**config.mk**
```make
export PLATFORM = ihp-sg13g2
export DESIGN_NAME = cacheline_adapter
export DESIGN_NICKNAME = d
export VERILOG_FILES = /design/src/rtl/cacheline_adapter.sv
export SDC_FILE = /design/constraint.sdc
export NUM_CORES = 1
export LEC_CHECK = 0
export BUFFER_PORTS_ARGS = -buffer_cell sg13g2_buf_2
export CORE_UTILIZATION = 49
export CTS_CLUSTER_DIAMETER = 30
export DETAILED_ROUTE_END_ITERATION = 10
export HOLD_SLACK_MARGIN = 0.15
export PLACE_DENSITY = 0.78
export SLEW_MARGIN = 20
export SYNTH_ARGS = -nofsm -noshare
export SYNTH_HDL_FRONTEND = slang
export SYNTH_SLANG_ARGS = --single-unit
```
**constraint.sdc**
```tcl
create_clock -name clk -period 14.6 [get_ports clk]
set_input_delay 2.92 -clock clk [delete_from_list [all_inputs] [get_ports clk]]
set_output_delay 2.92 -clock clk [all_outputs]
set_load 0.01 [all_outputs]
```
**src/rtl/cacheline_adapter.sv**
```systemverilog
// rtl/cacheline_adapter.sv - 256-bit cache line port to 4-beat 64-bit memory burst adapter.
// Owns beat sequencing, line packing/unpacking and line-address alignment.
module cacheline_adapter #(
  parameter int S_OFFSET = 5,
  parameter int S_LINE   = 256,
  parameter int S_BEAT   = 64
) (
  input  logic              clk,
  input  logic              rst,
  input  logic              pmem_read,
  input  logic              pmem_write,
  input  logic [31:0]       pmem_address,
  input  logic [S_LINE-1:0] pmem_wdata,
  output logic              pmem_resp,
  output logic [S_LINE-1:0] pmem_rdata,
  output logic              burst_read,
  output logic              burst_write,
  output logic [31:0]       burst_address,
  output logic [S_BEAT-1:0] burst_wdata,
  input  logic [S_BEAT-1:0] burst_rdata,
  input  logic              burst_resp
);

  localparam int BEATS  = S_LINE / S_BEAT;
  localparam int CW     = $clog2(BEATS);
  localparam int BW     = $clog2(S_BEAT);
  localparam logic [CW-1:0] LAST = CW'(BEATS - 1);

  typedef enum logic [1:0] {IDLE, READ, WRITE, DONE} state_t;

  state_t            state;
  logic [CW-1:0]     cnt;
  logic [S_LINE-1:0] wline;
  logic [S_LINE-1:0] rline;

  // Gated by burst_write so the bus never shows stale line data outside a write burst.
  assign burst_wdata = burst_write ? wline[{cnt, {BW{1'b0}}} +: S_BEAT] : '0;

  always_ff @(posedge clk or posedge rst) begin
    if (rst) begin
      state         <= IDLE;
      cnt           <= '0;
      wline         <= '0;
      rline         <= '0;
      pmem_resp     <= 1'b0;
      pmem_rdata    <= '0;
      burst_read    <= 1'b0;
      burst_write   <= 1'b0;
      burst_address <= '0;
    end else begin
      case (state)
        IDLE: begin
          pmem_resp <= 1'b0;
          cnt       <= '0;
          // Write wins so a dirty victim is written back before the allocate read.
          if (pmem_write) begin
            wline         <= pmem_wdata;
            burst_address <= {pmem_address[31:S_OFFSET], {S_OFFSET{1'b0}}};
            burst_write   <= 1'b1;
            state         <= WRITE;
          end else if (pmem_read) begin
            burst_address <= {pmem_address[31:S_OFFSET], {S_OFFSET{1'b0}}};
            burst_read    <= 1'b1;
            state         <= READ;
          end
        end
        READ: begin
          if (burst_resp) begin
            rline[{cnt, {BW{1'b0}}} +: S_BEAT] <= burst_rdata;
            cnt <= cnt + 1'b1;
            if (cnt == LAST) begin
              pmem_rdata <= {burst_rdata, rline[S_LINE-S_BEAT-1:0]};
              burst_read <= 1'b0;
              pmem_resp  <= 1'b1;
              state      <= DONE;
            end
          end
        end
        WRITE: begin
          if (burst_resp) begin
            cnt <= cnt + 1'b1;
            if (cnt == LAST) begin
              burst_write <= 1'b0;
              pmem_resp   <= 1'b1;
              state       <= DONE;
            end
          end
        end
        DONE: begin
          pmem_resp <= 1'b0;
          state     <= IDLE;
        end
        default: state <= IDLE;
      endcase
    end
  end

endmodule

```
**Yosys cells after proc, flatten, opt, wreduce, memory -nomap -nowiden**

Index checks and enable logic that the tools add are counted.

- Input bits: 357
- Output and inout port bits: 355
- Register bits after elaboration: 807

- Eq/ne operators: 14
- Reduce and logical (&&, ||, !) cells: 16
- Add/sub/neg operators: 2
- Shift-type cells: 3
- Mux-type cells: 21

Operators with widths:

| kind | number |
|---|---|
| 256-bit bitwise mux | 1 |
| 64-bit by 10-bit variable shift with 256-bit output (first input constant) | 1 |
| 256-bit by 9-bit indexed part select with 64-bit output | 1 |
| 64-bit by 10-bit indexed part select with 256-bit output | 1 |
| 32-bit 2-to-1 mux | 2 |
| 64-bit 2-to-1 mux | 1 |
| 2-bit != test (second input constant) | 7 |
| 2-bit 2-to-1 mux | 5 |
| 8-bit negation with 10-bit output | 1 |
| 2-bit AND reduction | 5 |
| 2-bit nonzero test | 4 |
| 1-bit 2-to-1 mux | 7 |
| 2-bit == test (second input constant) | 3 |
| 1-bit one-hot mux with 2 select lines | 3 |
| 2-bit one-hot mux with 3 select lines | 1 |
| 3-bit AND reduction | 2 |
| 5-bit AND reduction | 1 |
| 2-bit by 1-bit != test with 1-bit output (second input constant) | 2 |
| 2-bit one-hot mux with 2 select lines | 1 |
| 4-bit AND reduction | 1 |
| 2-bit OR reduction | 2 |
| 3-bit != test (second input constant) | 1 |
| 2-bit by 1-bit adder with 2-bit output (second input constant) | 1 |
| 2-bit by 1-bit == test with 1-bit output (second input constant) | 1 |
| 2-bit logical NOT | 1 |

**Depth between registers and ports, before layout**

Gate-level depths: netlist of run 1.

- Depth after elaboration: 4
- Depth in mapped cells: 8
- Mapped depth without buffers: 3

**Worst setup path before layout of run 1**

OpenSTA, ideal clock, no wires.

- Path kind: reg2out
- Start point: reg cnt[0]
- End point: out burst_wdata[24]
- Path slack: 10.780 ns
- Required time: 11.680 ns
- Arrival: 0.900 ns
- Buffers on the path: 3
- Cell stages (with the launch flop): 6
- Cells stage by stage: dfrbpq_1 -> buf_8 -> buf_4 -> buf_4 -> mux4_1 -> and2_1

- Word-level cells in the longest chain between the ends: 2

RTL lines:

| item | RTL line | RTL |
|---|---|---|
| start: declaration | 32 | `logic [CW-1:0] cnt;` |
| start signal: assignment | 70 | `cnt <= cnt + 1'b1;` |
| start signal: assignment | 81 | `cnt <= cnt + 1'b1;` |
| 256-bit by 9-bit indexed part select with 64-bit output | 37 | `assign burst_wdata = burst_write ? wline[{cnt, {BW{1'b0}}} +: S_BEAT] : '0;` |
| 64-bit 2-to-1 mux | 37 |  |
| end: declaration | 19 | `output logic [S_BEAT-1:0] burst_wdata,` |

Every way passes these cells.

**Worst setup path in the final report of run 1**

- Start point: reg cnt[1]
- End point: out burst_wdata[55]

Same word-level chain as after synthesis.

==> impl_metrics.env, run 1 <==
export IMPL_num_antenna_cells=0
export IMPL_antenna_found_initial=0
export IMPL_rsz0062_at_grt="false"
export IMPL_clk_latency_ns=0.41
export IMPL_ys_ff_latch=738
export IMPL_io_buffers=701
export IMPL_crit_buf_inv=6
export IMPL_p_leak_uw=3.08
export IMPL_vias=19100
export IMPL_ys_types=25
export IMPL_relSlewSlack_pct=66.2
export IMPL_crit_path_end="burst_wdata[55]"
export IMPL_cts_root_buffer="buf_16"
export IMPL_rows=87
export IMPL_track_usage_pct=12.0
export IMPL_crit_path_max_incr_delay_ns=0.30
export IMPL_synth_seq_area_share_pct=66.2
export IMPL_hp_class="reg2reg"
export IMPL_hold_buffers=0
export IMPL_dp_cells=2602
export IMPL_grt_max_degree=17
export IMPL_gr_total_overflow=0
export IMPL_initial_core_util_pct=49.8
export IMPL_place_hpwl_um=93500
export IMPL_cp_depth=8
export IMPL_cts_sinks=738
export IMPL_n_tap_cell=0
export IMPL_start_kind="register"
export IMPL_clk_path_buf_depth=4
export IMPL_postCtsSetupBuffers=0
export IMPL_max_vdd_ir_drop_mv=1.64
export IMPL_cp_end_kind="primary output"
export IMPL_startpoint="cnt[1]"
export IMPL_drtIter0Drc=842
export IMPL_status="finished, violations left"
export IMPL_crit_path_frequent_cell="buf_1"
export IMPL_yosysWarnings=1
export IMPL_utilization_pct=67.4
export IMPL_die_w_um=369
export IMPL_slew_viol_final=0
export IMPL_path_delay_family="buffers and inverters"
export IMPL_critPathSlowestCell="buf_1"
export IMPL_wl_um=129000
export IMPL_drt_pass1_iter_count=5
export IMPL_cts_tree="built"
export IMPL_synth_area_per_cell_sq_um=31.1
export IMPL_tightest_slew_ns=0.848
export IMPL_ios=712
export IMPL_clk_pin_slew_ns=0.02
export IMPL_layout_common_cells="dfrbpq_1 (738), mux2_1 (731), buf_2 (701)"
export IMPL_period_share_pct=35.9
export IMPL_r2r_start="cnt[0]"
export IMPL_gp_congestion=0.654
export IMPL_htreeDepth=5
export IMPL_drv_fanout=1
export IMPL_core_area_sq_mm=0.110
export IMPL_crit_chain="buf_1 > buf_1 > buf_1 > buf_1 > buf_1 > mux4_1 > and2_1 > buf_2"
export IMPL_synth_area_sq_mm=0.0546
export IMPL_fin_crit_ns=5.25
export IMPL_maxCapViolCount=0
export IMPL_cp_arrival_ns=2.33
export IMPL_die_area_sq_mm=0.136
export IMPL_fin_worst_skew_ns=0.0160
export IMPL_critPathMaxFanout=8
export IMPL_finalSetupViolations=0
export IMPL_r2r_slack_ns=11.52
export IMPL_reg2reg_to="pmem_rdata[136]"
export IMPL_worstPathRequired_ns=11.68
export IMPL_total_power_uw=9810
export IMPL_drc_errors=0
export IMPL_path_class="reg2out"
export IMPL_drive_gt1_share_pct=35.1
export IMPL_power_density_mw_per_mm2=133
export IMPL_fmax_mhz=191
export IMPL_synthCells=1753
export IMPL_hold_viol=0
export IMPL_violations="max-fanout violations"
export IMPL_wl_per_cell_um=43.3
export IMPL_cts_repair_resized=0
export IMPL_ant_nets=0
export IMPL_grt_pass1_vias=21000
export IMPL_tns_ns=0
export IMPL_cts_buffers_inserted=227
export IMPL_avgViaCountPerCell=6.40
export IMPL_mostFrequentLayoutCell="dfrbpq_1"
export IMPL_syn_to_final_growth_pct=35.3
export IMPL_fin_nets=3188
export IMPL_fin_cells=2981
export IMPL_r2r_cells=11
export IMPL_die_height_um=369
export IMPL_grt_pass1_wl_um=186000
-- worst min path at each step --
stage,cells after the start,end,start,slack (ns)
4_1_cts,1,pmem_rdata[139],rline[139],0.30
6_report,2,burst_read,burst_read,0.31
3_3_place_gp,2,pmem_resp,pmem_resp,0.29
3_5_place_dp,2,burst_read,burst_read,0.30
2_1_floorplan,2,burst_read,burst_read,0.30
5_1_grt,1,pmem_rdata[139],rline[139],0.30
-- routing by layer --
metal | routed length, um | up-vias | GRT usage [%]
Metal1 | - | 9357 | -
Metal2 | 68400 | 9427 | 29.3
Metal3 | 58600 | 277 | 19.6
Metal4 | 2030 | 3 | 0.176
Metal5 | 23 | - | 0
-- tightest hold or removal path, stage by stage (launching register included) --
cell and delay, ns:
dfrbpq_1 0.19, a21oi_1 0.05, a21oi_1 0.03
-- where the power goes --
group	switching [uW]	internal, uW	total, uW
sequential	388	3990	4380
clock	943	2660	3610
combinational	743	1080	1820
total	2070	7730	9810
-- cell families (layout without fill, tap and decap cells) --
logic type / Yosys count / in the layout / synth area share [%]
other cells: 1 / 5 / 0.0133
mux: 795 / 795 / 28.8
simple gates: 90 / 90 / 1.54
compound gates: 10 / 10 / 0.169
flops: 738 / 738 / 66.2
buf+inv: 119 / 1343 / 3.30
-- layout make-up --
type | instances | area (sq um)
Fill cell | 4151 | 35700
Multi-Input combinational cell | 895 | 16600
Timing Repair Buffer | 961 | 8250
Sequential cell | 738 | 36200
Inverter | 3 | 18.1
Tie cell | 5 | 36.3
Clock inverter | 98 | 728
Clock buffer | 281 | 12000
-- flip-flops by register name, indices dropped and copies added, names as in the netlist --
register / cells
cnt: 2
pmem_resp: 1
burst_write: 1
pmem_rdata: 256
wline: 256
burst_address: 27
burst_read: 1
state: 2
rline: 192
-- Yosys cell counts, drive strengths merged --
cell | count | area (sq um)
dfrbpq | 738 | 36200
or3 | 1 | 12.7
mux2 | 731 | 13300
nor2b | 2 | 18.1
and2 | 65 | 590
nand2b | 3 | 32.7
nor4 | 2 | 43.5
a21oi | 5 | 45.4
a22oi | 1 | 10.8
nor3 | 3 | 27.2
tielo | 1 | 7.26
o21ai | 4 | 36.3
nand3 | 2 | 18.1
mux4 | 64 | 2440
nand2 | 5 | 36.3
buf | 116 | 1790
nor2 | 5 | 43.5
inv | 3 | 16.3
or2 | 2 | 18.1
-- per-stage QoR --
stage	hold WS (ns)	instance area (sq um)	setup WS (ns)
after floorplan	0.298	54600	5.26
after global placement	0.293	61100	9.04
after detailed placement	0.296	61100	9.00
after CTS	0.297	73800	9.31
after global routing	0.301	73800	9.19
final	0.307	73800	9.35
(Power assumes the default switching activity.)
==> inputs of run 2 (changes only) <==
--- a/config.mk
+++ b/config.mk
@@ -5,8 +5,9 @@
 export SDC_FILE = /design/constraint.sdc
 export NUM_CORES = 1
 export LEC_CHECK = 0
+export ABC_AREA = 1
 export BUFFER_PORTS_ARGS = -buffer_cell sg13g2_buf_2
-export CORE_UTILIZATION = 49
+export CORE_UTILIZATION = 50
 export CTS_CLUSTER_DIAMETER = 30
 export DETAILED_ROUTE_END_ITERATION = 10
 export HOLD_SLACK_MARGIN = 0.15
==> constraint.sdc (replaced) <==
create_clock -name clk -period 4.5 [get_ports clk]
set_input_delay 0.9 -clock clk [delete_from_list [all_inputs] [get_ports clk]]
set_output_delay 0.9 -clock clk [all_outputs]
set_load 0.01 [all_outputs]
==> run 2 against run 1 <==
  * The run still ends with max-fanout violations unresolved
  * Routed wire length increased by 7.6%
  * Synthesized cell count increased by 78%
  * Final area increased by 5.2%
  * Sequential power increased to 3.2 times the previous value
  * Area after synthesis increased by 9.8%
  * Global-route usage about the same
  * Non-clock buffer count increased by 128
  * First-iteration DRC count increased by 85%
  * Flip-flop and latch count unchanged
  * Clock skew increased by 0.0018 ns
  * Total power increased to 3.3 times the previous value
  * Critical endpoint is now burst_wdata[11]
  * Largest power group unchanged
  * Highest routed layer unchanged
==> impl_metrics.env, run 2 <==
export IMPL_syn_to_final_growth_pct=29.6
export IMPL_ant_nets=0
export IMPL_die_area_sq_mm=0.145
export IMPL_total_power_uw=32100
export IMPL_slew_viol_final=0
export IMPL_hold_viol=0
export IMPL_clk_latency_ns=0.41
export IMPL_rsz0062_at_grt="false"
export IMPL_seq_area_sq_mm=0.0362
export IMPL_r2r_start="cnt[1]"
export IMPL_gp_congestion=0.631
export IMPL_finalSetupViolations=0
export IMPL_mostFrequentLayoutCell="dfrbpq_1"
export IMPL_synthFlopType="dfrbpq_1"
export IMPL_fin_crit_ns=3.10
export IMPL_p_leak_uw=3.38
export IMPL_antenna_found_initial=0
export IMPL_hp_start="rline[126]"
export IMPL_place_hpwl_um=102000
export IMPL_n_tap_cell=0
export IMPL_die_height_um=381
export IMPL_cts_sinks=738
export IMPL_tns_ns=0
export IMPL_ys_ff_latch=738
export IMPL_synth_common_cells="dfrbpq_1 (738), inv_1 (420), o21ai_1 (392)"
export IMPL_dp_cells=4012
export IMPL_cts_buffers_inserted=236
export IMPL_grt_pass1_wl_um=203000
export IMPL_vias=25400
export IMPL_drtIter0Drc=1559
export IMPL_die_w_um=381
export IMPL_period_share_pct=69.0
export IMPL_start_kind="register"
export IMPL_synth_area_sq_mm=0.0600
export IMPL_r2r_cells=9
export IMPL_yosysTopAreaCellShare_pct=60.3
export IMPL_status="finished, violations left"
export IMPL_wl_um=139000
export IMPL_critPathMaxFanout=8
export IMPL_power_density_mw_per_mm2=413
export IMPL_top_regs="pmem_rdata (256), wline (256), rline (192)"
export IMPL_cts_tree="built"
export IMPL_rows=91
export IMPL_htreeDepth=5
export IMPL_grt_pass1_vias=26100
export IMPL_maxCapViolCount=0
export IMPL_fin_nets=4607
export IMPL_yosys_area_top_type="dfrbpq_1"
export IMPL_avgViaCountPerCell=5.77
export IMPL_fin_worst_skew_ns=0.0177
export IMPL_reg2reg_to="pmem_rdata[245]"
export IMPL_num_antenna_cells=0
export IMPL_wl_per_cell_um=31.5
export IMPL_muxShareOfSynthArea_pct=3.87
export IMPL_cts_root_buffer="buf_16"
export IMPL_clk_path_buf_depth=4
export IMPL_drt_pass1_iter_count=7
export IMPL_yosysWarnings=1
export IMPL_synthTopCellsByArea="dfrbpq_1 (60%), o21ai_1 (5.9%), nand2_1 (4.1%), nor2_1 (3.9%), mux2_1 (3.9%)"
export IMPL_synth_seq_area_share_pct=60.3
export IMPL_min_to="pmem_rdata[126]"
export IMPL_track_usage_pct=12.1
export IMPL_initial_core_util_pct=50.4
export IMPL_synth_area_per_cell_sq_um=19.3
export IMPL_clk_pin_slew_ns=0.02
export IMPL_violations="max-fanout violations"
export IMPL_synthCells=3114
export IMPL_multi_input_area_sq_mm=0.0171
export IMPL_hold_depth=2
export IMPL_cp_end_kind="primary output"
export IMPL_drive_gt1_share_pct=32.6
export IMPL_grt_max_degree=17
export IMPL_hp_class="reg2reg"
export IMPL_synthSimpleGateAreaFrac_pct=12.1
export IMPL_cp_arrival_ns=2.20
export IMPL_r2r_slack_ns=2.14
export IMPL_tightest_slew_ns=0.493
export IMPL_fin_cells=4402
export IMPL_hold_buffers=0
export IMPL_io_buffers=701
export IMPL_fin_ws_ns=1.40
export IMPL_drv_fanout=1
export IMPL_drc_errors=0
export IMPL_n_fill_cell=5119
export IMPL_ios=712
export IMPL_ys_types=21
export IMPL_yosys_area_share_xor_xnor_pct=0
export IMPL_gr_total_overflow=0
export IMPL_worstPathRequired_ns=3.60
export IMPL_postCtsSetupBuffers=0
export IMPL_relSlewSlack_pct=80.3
export IMPL_dp_slack_ns=1.44
export IMPL_layout_common_cells="dfrbpq_1 (738), buf_2 (704), inv_1 (453)"
export IMPL_max_vdd_ir_drop_mv=6.81
export IMPL_synth_comb_area_leader="compound AO/OA/AOI/OAI gates"
export IMPL_path_class="reg2out"
export IMPL_core_area_sq_mm=0.119
export IMPL_synth_compound_area_share_pct=12.6
export IMPL_synthMostInstantiatedCell="dfrbpq_1"
export IMPL_cts_repair_resized=0
export IMPL_fmax_mhz=322
[run 2: cell count changes in the layout (fill, tap and decap cells not counted), sizes merged, moves of 64 or more]
cell,before,now
mux4,64,0
a21oi,5,347
and2,65,0
nand2,5,405
buf,1242,1375
mux2,731,128
o21ai,4,392
nor2,5,478
inv,101,526
[run 2: kinds of logic (layout without fill, tap and decap cells)]
group	count (synthesis)	in the layout
other	1	5
AO/OA/AOI/OAI	740	740
flip-flops	738	738
buffers and inverters	617	1901
multiplexers	128	128
AND/OR/NAND/NOR	890	890
[run 2: cell type report]
class                           count  share of cell area [%]
Tie cell                            5                  0.0467
Clock buffer                      286                    15.6
Clock inverter                    104                   0.981
Inverter                          422                    2.97
Multi-Input combinational cell   1758                    22.0
Timing Repair Buffer             1089                    11.8
Sequential cell                   738                    46.5
[run 2: stage by stage]
stage | util, % | cell area [sq um] | hold slack, ns
detailed placement | 54.5 | 64800 | 0.277
CTS | 65.4 | 77700 | 0.276
finish | 65.4 | 77700 | 0.284
floorplan | - | 60000 | 0.269
global route | 65.4 | 77700 | 0.279
global placement | 54.5 | 64800 | 0.276
[run 2: how the worst max path moves through the flow]
| stage | end | slack [ns] | from |
|---|---|---|---|
| global placement | pmem_rdata[242] | 1.52 | burst_resp |
| global route | burst_wdata[10] | 1.18 | cnt[0] |
| detailed placement | pmem_rdata[245] | 1.44 | burst_resp |
| finish | burst_wdata[11] | 1.40 | cnt[0] |
| CTS | burst_wdata[10] | 1.35 | cnt[0] |
| floorplan | burst_address[10] | 0.25 | rst |
[run 2: critical path: stages (launching register included)]
cell	delay (ns)
dfrbpq_1	0.25
inv_2	0.07
nand2_1	0.13
buf_1	0.25
buf_1	0.25
buf_1	0.27
buf_1	0.23
o21ai_1	0.11
nor2_1	0.10
nor2_1	0.05
buf_2	0.09
[run 2: where the power goes]
group / internal [uW] / switching (uW)
registers: 13000 / 1010
logic: 2640 / 3660
clock network: 8720 / 3060
total: 24400 / 7720
[run 2: layer usage]
metal   routed length [um]  share of wire (%)  vias up  global-route usage [%]
Metal3               64000                 46      640                    19.9
Metal2               70400                 51    11800                    28.8
Metal1                   -                  -    12900                       -
Metal4                4450                3.2        4                   0.372
Metal5                  22              0.016        -                       0
==> inputs of run 3 (changes only) <==
==> constraint.sdc (replaced) <==
create_clock -name clk -period 2.8 [get_ports clk]
set_input_delay 0.56 -clock clk [delete_from_list [all_inputs] [get_ports clk]]
set_output_delay 0.56 -clock clk [all_outputs]
set_load 0.01 [all_outputs]
==> run 3 against run 2 <==
  * The flow still finishes with violations (max-fanout violations)
  * Total power is 60% higher
  * Hold slack hardly changed
  * Sequential power is 61% higher
  * Die area stayed put
  * Sequential share of layout area is 0.066 points lower
  * First-iteration DRC count is 0.58% lower
  * Core utilization is 0.093 points higher
  * Via count is 0.11% lower
  * Final cell count is 0.25% higher
  * Worst setup slack worse by 1.1 ns
  * Flip-flop and latch count stayed put
  * Clock skew is 0.00064 ns lower
  * Critical path type unchanged
  * Highest routed layer unchanged
==> impl_metrics.env, run 3 (synthesized netlist as in run 2, its figures left out) <==
export IMPL_r2r_slack_ns=0.91
export IMPL_slew_viol_final=0
export IMPL_rsz0062_at_grt="false"
export IMPL_top_layer="Metal5"
export IMPL_dpl_cell_area_sq_mm=0.0653
export IMPL_cp_end_kind="primary output"
export IMPL_status="finished, violations left"
export IMPL_r2r_cells=8
export IMPL_antenna_found_initial=0
export IMPL_hold_buffers=0
export IMPL_fin_crit_ns=2.45
export IMPL_grt_pass1_wl_um=203000
export IMPL_die_w_um=381
export IMPL_drt_pass1_iter_count=5
export IMPL_fin_ws_ns=0.346
export IMPL_finalSetupViolations=0
export IMPL_layout_common_cells="buf_2 (741), dfrbpq_1 (738), inv_1 (452)"
export IMPL_path_class="reg2out"
export IMPL_crit_path_end="burst_wdata[6]"
export IMPL_cts_sinks=738
export IMPL_mostFrequentLayoutCell="buf_2"
export IMPL_total_power_uw=51300
export IMPL_htreeDepth=5
export IMPL_vias=25400
export IMPL_drv_fanout=1
export IMPL_hold_viol=0
export IMPL_period_share_pct=87.6
export IMPL_drtIter0Drc=1550
export IMPL_drt_metal2_wl_um=70000
export IMPL_power_density_mw_per_mm2=659
export IMPL_violations="max-fanout violations"
export IMPL_n_fill_cell=5093
export IMPL_hp_class="reg2reg"
export IMPL_num_antenna_cells=0
export IMPL_cts_buffers_inserted=225
export IMPL_track_usage_pct=12.0
export IMPL_fmax_mhz=408
export IMPL_initial_core_util_pct=50.4
export IMPL_worstPathRequired_ns=2.24
export IMPL_ios=712
export IMPL_gp_congestion=0.646
export IMPL_clk_latency_ns=0.41
export IMPL_drc_errors=0
export IMPL_rows=91
export IMPL_start_kind="register"
export IMPL_core_area_sq_mm=0.119
export IMPL_wl_metal4_um=4200
export IMPL_drive_gt1_share_pct=32.9
export IMPL_postCtsSetupBuffers=0
export IMPL_place_hpwl_um=103000
export IMPL_grt_pass1_vias=26200
export IMPL_tns_ns=0
export IMPL_grt_max_degree=17
export IMPL_maxCapViolCount=0
export IMPL_tightest_slew_ns=0.509
export IMPL_reg2reg_to="pmem_rdata[163]"
export IMPL_cp_arrival_ns=1.89
export IMPL_startpoint="cnt[0]"
export IMPL_wl_um=139000
export IMPL_avgViaCountPerCell=5.75
export IMPL_fin_nets=4635
export IMPL_wl_per_cell_um=31.4
export IMPL_metal3_length_um=64500
export IMPL_cts_tree="built"
export IMPL_gr_total_overflow=0
export IMPL_design_area_sq_mm=0.0778
export IMPL_fin_worst_skew_ns=0.0171
export IMPL_r2r_start="cnt[0]"
export IMPL_relSlewSlack_pct=79.7
export IMPL_p_leak_uw=3.38
export IMPL_cts_root_buffer="buf_16"
export IMPL_cts_repair_resized=0
export IMPL_dp_slack_ns=0.507
export IMPL_clk_path_buf_depth=4
export IMPL_syn_to_final_growth_pct=29.8
export IMPL_top_regs="pmem_rdata (256), wline (256), rline (192)"
export IMPL_holdWs_ns=0.284
export IMPL_clk_pin_slew_ns=0.02
export IMPL_n_tap_cell=0
export IMPL_max_vdd_ir_drop_mv=14.6
export IMPL_die_area_sq_mm=0.145
export IMPL_io_buffers=701
export IMPL_die_height_um=381
export IMPL_critPathMaxFanout=8
export IMPL_ant_nets=0
run 3: worst max-delay path, cell delays in order, from the launching register on:
cell and delay (ns):
dfrbpq_1 0.24, nand2_1 0.38, buf_1 0.22, buf_1 0.19, o21ai_1 0.21, nor2_1 0.09, nor2_1 0.06, buf_2 0.09
run 3: worst min path at each step:
stage	from	endpoint	slack, ns	cells past startpoint
global route	pmem_wdata[148]	wline[148]	0.26	3
floorplan	rline[86]	pmem_rdata[86]	0.27	2
CTS	pmem_wdata[148]	wline[148]	0.25	3
global placement	rline[76]	pmem_rdata[76]	0.28	2
finish	pmem_resp	pmem_resp	0.28	2
detailed placement	burst_address[26]	burst_address[26]	0.28	2
run 3: layer usage:
| metal | GRT usage [%] | vias to the layer above |
|---|---|---|
| Metal5 | 0 | - |
| Metal1 | - | 13000 |
| Metal3 | 20.2 | 600 |
| Metal4 | 0.216 | 4 |
| Metal2 | 28.4 | 11800 |
run 3: final cells by class:
cell class	instances	area, sq um	share of cell area [%]
tie cells	5	36.3	0.0466
repair buffers	1128	9640	12.4
multi-input cells	1758	17100	22.0
inverters	422	2310	2.97
flip-flops and latches	738	36200	46.5
clock inverters	85	601	0.772
clock buffers	277	12000	15.4
run 3: stage by stage:
stage	std cells	utilization, %
after floorplan	3118	-
after global placement	4050	54.9
after detailed placement	4051	54.9
after CTS	4413	65.5
after global routing	4413	65.5
final	4413	65.5
run 3: power breakdown:
part	switching, uW	internal [uW]	total [uW]
Clock	4780	13800	18500
Combinational	5900	4280	10200
Sequential	1620	20900	22600
Total	12300	39000	51300
